[src/rtl/uart_tx_fifo_param.sv]
// UART transmitter with input FIFO, baud divider, optional parity and 1/2 stop bits.
// Frames run back to back while the FIFO holds data.
module uart_tx_fifo_param #(
  parameter int DATA_W       = 8,
  parameter int CLKS_PER_BIT = 4,
  parameter int FIFO_DEPTH   = 4
) (
  input  logic                              clk,
  input  logic                              reset,
  input  logic [DATA_W-1:0]                 P_DATA,
  input  logic                              DATA_VALID,
  output logic                              DATA_READY,
  input  logic                              PAR_EN,
  input  logic                              PAR_TYP,
  input  logic                              STOP2,
  output logic                              TX_OUT,
  output logic                              Busy,
  output logic [$clog2(FIFO_DEPTH+1)-1:0]   FIFO_LEVEL,
  output logic                              FRAME_DONE
);

  localparam int PW = $clog2(FIFO_DEPTH);
  localparam int LW = $clog2(FIFO_DEPTH+1);
  localparam int IW = $clog2(DATA_W);
  localparam int CW = (CLKS_PER_BIT > 1) ? $clog2(CLKS_PER_BIT) : 1;

  localparam logic [2:0] S_IDLE  = 3'd0;
  localparam logic [2:0] S_START = 3'd1;
  localparam logic [2:0] S_DATA  = 3'd2;
  localparam logic [2:0] S_PAR   = 3'd3;
  localparam logic [2:0] S_STOP  = 3'd4;

  logic [DATA_W-1:0] mem [FIFO_DEPTH];
  logic [PW-1:0]     wr_ptr;
  logic [PW-1:0]     rd_ptr;
  logic [LW-1:0]     level;
  logic              wr;
  logic              deq;
  logic              full;
  logic [DATA_W-1:0] head;

  logic [2:0]        state;
  logic [CW-1:0]     baud;
  logic [IW-1:0]     idx;
  logic [DATA_W-1:0] shreg;
  logic              par_en_q;
  logic              parity_q;
  logic              stop2_q;
  logic              stop_idx;
  logic              bit_end;

  assign full       = (level == LW'(FIFO_DEPTH));
  assign DATA_READY = !full;
  assign wr         = DATA_VALID && !full;
  assign head       = mem[rd_ptr];
  assign FIFO_LEVEL = level;
  assign bit_end    = (baud == CW'(CLKS_PER_BIT-1));
  assign FRAME_DONE = (state == S_STOP) && bit_end && (stop_idx == stop2_q);
  // A word is only taken from idle or at the very end of a frame
  assign deq        = (level != '0) && ((state == S_IDLE) || FRAME_DONE);

  always_ff @(posedge clk) begin
    if (wr) mem[wr_ptr] <= P_DATA;
  end

  always_ff @(posedge clk or negedge reset) begin
    if (!reset) begin
      wr_ptr <= '0;
      rd_ptr <= '0;
      level  <= '0;
    end else begin
      if (wr)  wr_ptr <= wr_ptr + PW'(1);
      if (deq) rd_ptr <= rd_ptr + PW'(1);
      unique case ({wr, deq})
        2'b10:   level <= level + LW'(1);
        2'b01:   level <= level - LW'(1);
        default: level <= level;
      endcase
    end
  end

  always_ff @(posedge clk or negedge reset) begin
    if (!reset) begin
      state    <= S_IDLE;
      TX_OUT   <= 1'b1;
      Busy     <= 1'b0;
      baud     <= '0;
      idx      <= '0;
      shreg    <= '0;
      par_en_q <= 1'b0;
      parity_q <= 1'b0;
      stop2_q  <= 1'b0;
      stop_idx <= 1'b0;
    end else begin
      baud <= (state == S_IDLE || bit_end || deq) ? '0 : baud + CW'(1);
      if (deq) begin
        state    <= S_START;
        TX_OUT   <= 1'b0;
        Busy     <= 1'b1;
        shreg    <= head;
        par_en_q <= PAR_EN;
        stop2_q  <= STOP2;
        parity_q <= PAR_TYP ? ^head : ~^head;
        stop_idx <= 1'b0;
      end else if (bit_end) begin
        unique case (1'b1)
          state == S_START: begin
            state  <= S_DATA;
            idx    <= '0;
            TX_OUT <= shreg[0];
          end
          state == S_DATA: begin
            if (idx == IW'(DATA_W-1)) begin
              state  <= par_en_q ? S_PAR : S_STOP;
              TX_OUT <= par_en_q ? parity_q : 1'b1;
            end else begin
              idx    <= idx + IW'(1);
              shreg  <= shreg >> 1;
              TX_OUT <= shreg[1];
            end
          end
          state == S_PAR: begin
            state  <= S_STOP;
            TX_OUT <= 1'b1;
          end
          state == S_STOP: begin
            if (stop2_q && !stop_idx) begin
              stop_idx <= 1'b1;
            end else begin
              state  <= S_IDLE;
              Busy   <= 1'b0;
              TX_OUT <= 1'b1;
            end
          end
          default: ;
        endcase
      end
    end
  end

endmodule

[config.mk]
export PLATFORM = asap7
export DESIGN_NAME = uart_tx_fifo_param
export DESIGN_NICKNAME = d
export VERILOG_FILES = /design/src/rtl/uart_tx_fifo_param.sv
export SDC_FILE = /design/constraint.sdc
export NUM_CORES = 1
export LEC_CHECK = 0
export BUFFER_PORTS_ARGS = -buffer_cell BUFx2_ASAP7_75t_R
export CORE_UTILIZATION = 37
export CORNER = TC
export DETAILED_ROUTE_END_ITERATION = 10
export PLACE_DENSITY = 0.65
export SLEW_MARGIN = 20
export SYNTH_ARGS = -nofsm -noshare
export SYNTH_HDL_FRONTEND = slang
export SYNTH_SLANG_ARGS = --single-unit
[constraint.sdc]
# times in ps, capacitances in fF
create_clock -name clk -period 530 [get_ports clk]
set_input_delay 106 -clock clk [delete_from_list [all_inputs] [get_ports clk]]
set_output_delay 106 -clock clk [all_outputs]
set_load 2 [all_outputs]
After elaboration in Yosys (flattened, before gate mapping)

Memory sizes are Yosys's and may differ from the RTL's.
Index checks and enable logic that the tools add are counted.

Memories: 1
Memory bits (writable): 32
Word-level logic and storage cells: 94
Register bits: 29
Output and inout bits: 7

Equality and inequality tests: 15
Bitwise operators: 1
$add $sub $neg: 6
Reductions and logical operators: 27
Multiplexer cells: 31

Memory list:

| memory | depth | width | read ports | clocked after memory_dff | write ports | RTL line | RTL |
|---|---|---|---|---|---|---|---|
| mem    | 4     | 8     | 1          | 0                        | 1           | 33       | `logic [DATA_W-1:0] mem [FIFO_DEPTH];` |

Operators by type and width:

| kind                                                | count |
|---|---|
| 2-to-1 mux 8 bit                                    | 4 |
| 2-to-1 mux 3 bit                                    | 6 |
| 2-to-1 mux 1 bit                                    | 16 |
| case mux 3 bit (2 select lines)                     | 2 |
| case mux 3 bit (4 select lines)                     | 1 |
| AND reduction 3 bit                                 | 4 |
| nonzero test 2 bit                                  | 6 |
| equality test 3 bit, second input constant          | 3 |
| AND reduction 4 bit                                 | 2 |
| XNOR reduction 8 bit                                | 1 |
| XOR reduction 8 bit                                 | 1 |
| adder 2 x 1 -> 2 bit, second input constant         | 3 |
| adder 3 x 1 -> 3 bit, second input constant         | 2 |
| equality test 3 x 2 -> 1 bit, second input constant | 2 |
| != test 2 bit, second input constant                | 3 |
| logical AND 1 bit                                   | 5 |
| nonzero test 5 bit                                  | 1 |
| equality test 2 bit, second input constant          | 2 |
| case mux 1 bit (4 select lines)                     | 1 |
| equality test 3 x 1 -> 1 bit, second input constant | 1 |
| logical NOT 3 bit                                   | 1 |
| logical OR 1 bit                                    | 3 |
| != test 3 x 2 -> 1 bit, second input constant       | 1 |
| != test 3 bit, second input constant                | 1 |
| 7 further kinds                                     | 8 |

Longest topological paths before layout

Depth after elaboration: 7
Mapped depth: 8
Gate-level depth less buffers: 7

Least setup slack after synthesis

No wires, ideal clock.

Path kind: reg-to-reg
From: reg rd_ptr[1]
To: reg parity_q
Arrival time: 303.4 ps
Setup time: 19.1 ps
Stages on the path, launching flop included: 9
Period minus slack after synthesis: 322.5 ps
Data required time: 510.9 ps
Slack: 207.5 ps
Cells stage by stage: DFFASRHQNx1 -> INVx2 -> BUFx3 -> AOI211x1 -> AO211x2 -> OA211x2 -> OR3x1 -> AOI21x1 -> OA31x2

Cells in the longest elaborated chain, start to end: 3

RTL lines:

| element                                                     | RTL line | RTL |
|---|---|---|
| from (decl)                                                 | 35       | `logic [PW-1:0] rd_ptr;` |
| from (signal assigned)                                      | 73       | `if (deq) rd_ptr <= rd_ptr + PW'(1);` |
| memory (4 x 8 bit) *                                        | n/a      |  |
| XNOR reduction 8 bit or XOR reduction 8 bit (tied branches) | 103      | `parity_q <= PAR_TYP ? ^head : ~^head;` |
| 2-to-1 mux 1 bit *                                          | 103      |  |
| to (signal assigned)                                        | 103      |  |
| to (decl)                                                   | 47       | `logic parity_q;` |

Mark *: on every way between the ends. The rest lies on a longest branch, timed or not.
A chain may end at the register's enable or synchronous reset.

Worst setup path in the final report

From: reg rd_ptr[0]
To: reg parity_q

Same word-level chain as after synthesis.

==> flow_summary.toml <==
[outcome]
run_status = "finished, final reports clean"

[die]
die_y_um = 13.21
start_util_pct = 37.58
rows = 41
dieArea_um2 = 174.5
die_x_um = 13.21
core_area_um2 = 123.7
io_pins = 21

[synthesis]
yosysTopAreaCell = "DFFASRHQNx1"
ys_top_cells_by_count = "51 x AO21x1, 41 x NOR2x1, 32 x DFFHQNx1, 29 x DFFASRHQNx1, 29 x INVx1"
synth.avg_cell_area_um2 = 0.1413
ys_warn_count = 1
ys_async_sr_fraction_pct = 47.54
syn-cell-area_um2 = 46.50
synth_top_area_share_pct = 23.64
netlist_top_cells_area = "DFFASRHQNx1 24%, DFFHQNx1 20%, AO21x1 9.6%, NOR2x1 7.7%, AO211x2 4.0%"
ys.flop_type = "DFFHQNx1"
synth_most_common_cell = "AO21x1"
yosys_register_bits = 61
synth_cells = 329
ys_seq_area_share_pct = 43.71
yosysUniqueCellTypes = 30

[timing]
drv_slew = 0
max_freq_ghz = 2.534
hold_slack_ps = 61.68
hold_viol = 0
finalCriticalPeriod_ps = 394.7
totalNegativeSetupSlack_ps = 0
worst_slew_pin_slew_ps = 152.8
fin_worst_skew_ps = 4.677
rsz0062_at_grt = "no"
setup_slack_ps = 135.3
min_period_over_period_pct = 74.47
finalSetupViolCount = 0
slew_headroom_pct = 52.26

[final_layout]
diodes = 0
drive_gt1_share_pct = 27.70
utilization_pct = 42.31
nNetsFinal = 389
syn2layout_area_growth_pct = 12.60
final_design_area_no_fill_um2 = 52.36

[clock_network]
cts_resized = 0
clk_pin_slew_ps = 22
htreeDepth = 3
cts_tree = "done"
holdBufCountCts = 0
postCtsSetupRepairBufs = 0
cts_buffers = 9
cts-root-buf = "BUFx4"
clk_latency_ps = 62
cts.sinks = 61
clockBufferDepth = 2

[setup_path]
cp_common_cell = "OA211x2"
worstSetupStartpointType = "flop"
cp_top_family = "compound AO/OA/AOI/OAI gates"
max_stage_delay_ps = 101
crit_fanout = 12
worst_r2r_path_depth = 7
critPathKind = "flop to flop"
rr_startpoint = "rd_ptr[0]"
crit_path_end_kind = "flop"
worstReg2RegEnd = "parity_q"
crit_required_ps = 573
cp_num_buf_inv = 1
r2r_slack_ps = 135
cp.arrival_ps = 438
cp_slowest_cell = "DFFASRHQNx1"
crit_chain = "INVx1 -> OA211x2 -> OA211x2 -> OA211x2 -> OR3x1 -> AOI21x1 -> OA31x2"

[routing]
wl_per_cell_um = 1.612
dr.pass1.iters = 3
routed-via-count = 2879
via_per_inst = 6.245
drc = 0
postRouteAntennaNets = 0
drt_iter0_markers = 57
drt_wl_total_um = 743

[power_and_ir_drop]
ir_drop_v = 0.006088
powerDensity_nw_per_um2 = 16010
cellLeakagePower_nw = 35.52

[placement]
dpl_worst_slack_ps = 136.2
io_buffers = 20
gp_congestion = 0.5248
place_area_um2 = 50.49
dp_hpwl_um = 538.5

[grt]
track_usage_pct = 5.535
grt_pass1_wl_mm = 1.262
grt_max_degree = 30
grt_pass1_vias = 2739
grt_overflow = 0

[run]
drv_cap = 0

[min_path]
hold_class = "input port to asynchronous set/reset pin"
cell usage in the layout (no fill, tap or decap):
cell,n
AO21x1,51
NOR2x1,41
DFFHQNx1,32
INVx1,30
DFFASRHQNx1,29
TIEHIx1,29
BUFx2,20
NAND2x1,18
AND2x2,16
OA211x2,15
OA21x2,13
AND3x1,11
BUFx4,9
XNOR2x2,8
OR3x1,8
AO211x2,8
AOI21x1,6
OAI21x1,6
AOI211x1,6
OR4x1,3
OR2x2,3
XOR2x2,3
AOI22x1,2
INVx3,2
AND5x2,1
NOR2x2,1
OR5x1,1
INVx2,1
OA31x2,1
NAND3x1,1
BUFx4f,1
BUFx10,1
BUFx24,1
BUFx3,1
area by class of cell:
cell class | instances | area, µm²
well taps | 82 | 2.391
clock buffers | 12 | 1.677
fillers | 617 | 71.38
multi-input cells | 223 | 23.63
flip-flops and latches | 61 | 20.32
inverters | 30 | 1.327
tie cells | 29 | 1.268
clock inverters | 3 | 0.1895
repair buffers | 21 | 1.545
registers in the layout, summed over array words and instances, names as in the netlist, 2 cells and up:
signal      count
idx             3
rd_ptr          2
wr_ptr          2
state           3
mem            32
FIFO_LEVEL      3
shreg           8
baud            2
worst max path at each step:
stage               startpoint        to  cells after the start
detailed placement   rd_ptr[0]  parity_q                      7
global route         rd_ptr[0]  parity_q                      7
CTS                  rd_ptr[0]  parity_q                      7
floorplan            rd_ptr[1]  parity_q                      8
finish               rd_ptr[0]  parity_q                      7
global placement     rd_ptr[0]  parity_q                      7
logic make-up (layout without fill, tap and decap cells):
group	Yosys count	in the layout	synth area share (%)
AO/OA/AOI/OAI	108	108	26.59
AND/OR/NAND/NOR	104	104	20.45
flip-flops	61	61	43.71
buffers and inverters	44	66	5.362
XOR/XNOR	11	11	3.794
other	1	29	0.09407
stage by stage:
step	total power [W]	cells
after floorplan	0.0006996	357
after global placement	0.0007293	446
after detailed placement	0.0007338	446
after CTS	0.0008436	461
after global routing	0.0008727	461
final	0.0008384	461
power breakdown:
part | switching (W) | internal, W | total [W]
Clock | 0.0000487 | 0.0000622 | 0.000111
Sequential | 0.0000638 | 0.000250 | 0.000314
Combinational | 0.000198 | 0.000215 | 0.000414
Total | 0.000311 | 0.000527 | 0.000838
per-layer routing:
layer	wire (µm)	track usage (%)	up-vias	share of wire, %
M1	-	-	1179	-
M2	319	12.54	1576	43
M3	361	10.67	102	49
M4	41	2.147	22	5.5
M5	20	1.874	0	2.7
M6	0	0	0	0
M7	0	0	-	0
No activity file was read; power rests on OpenSTA's default activity.
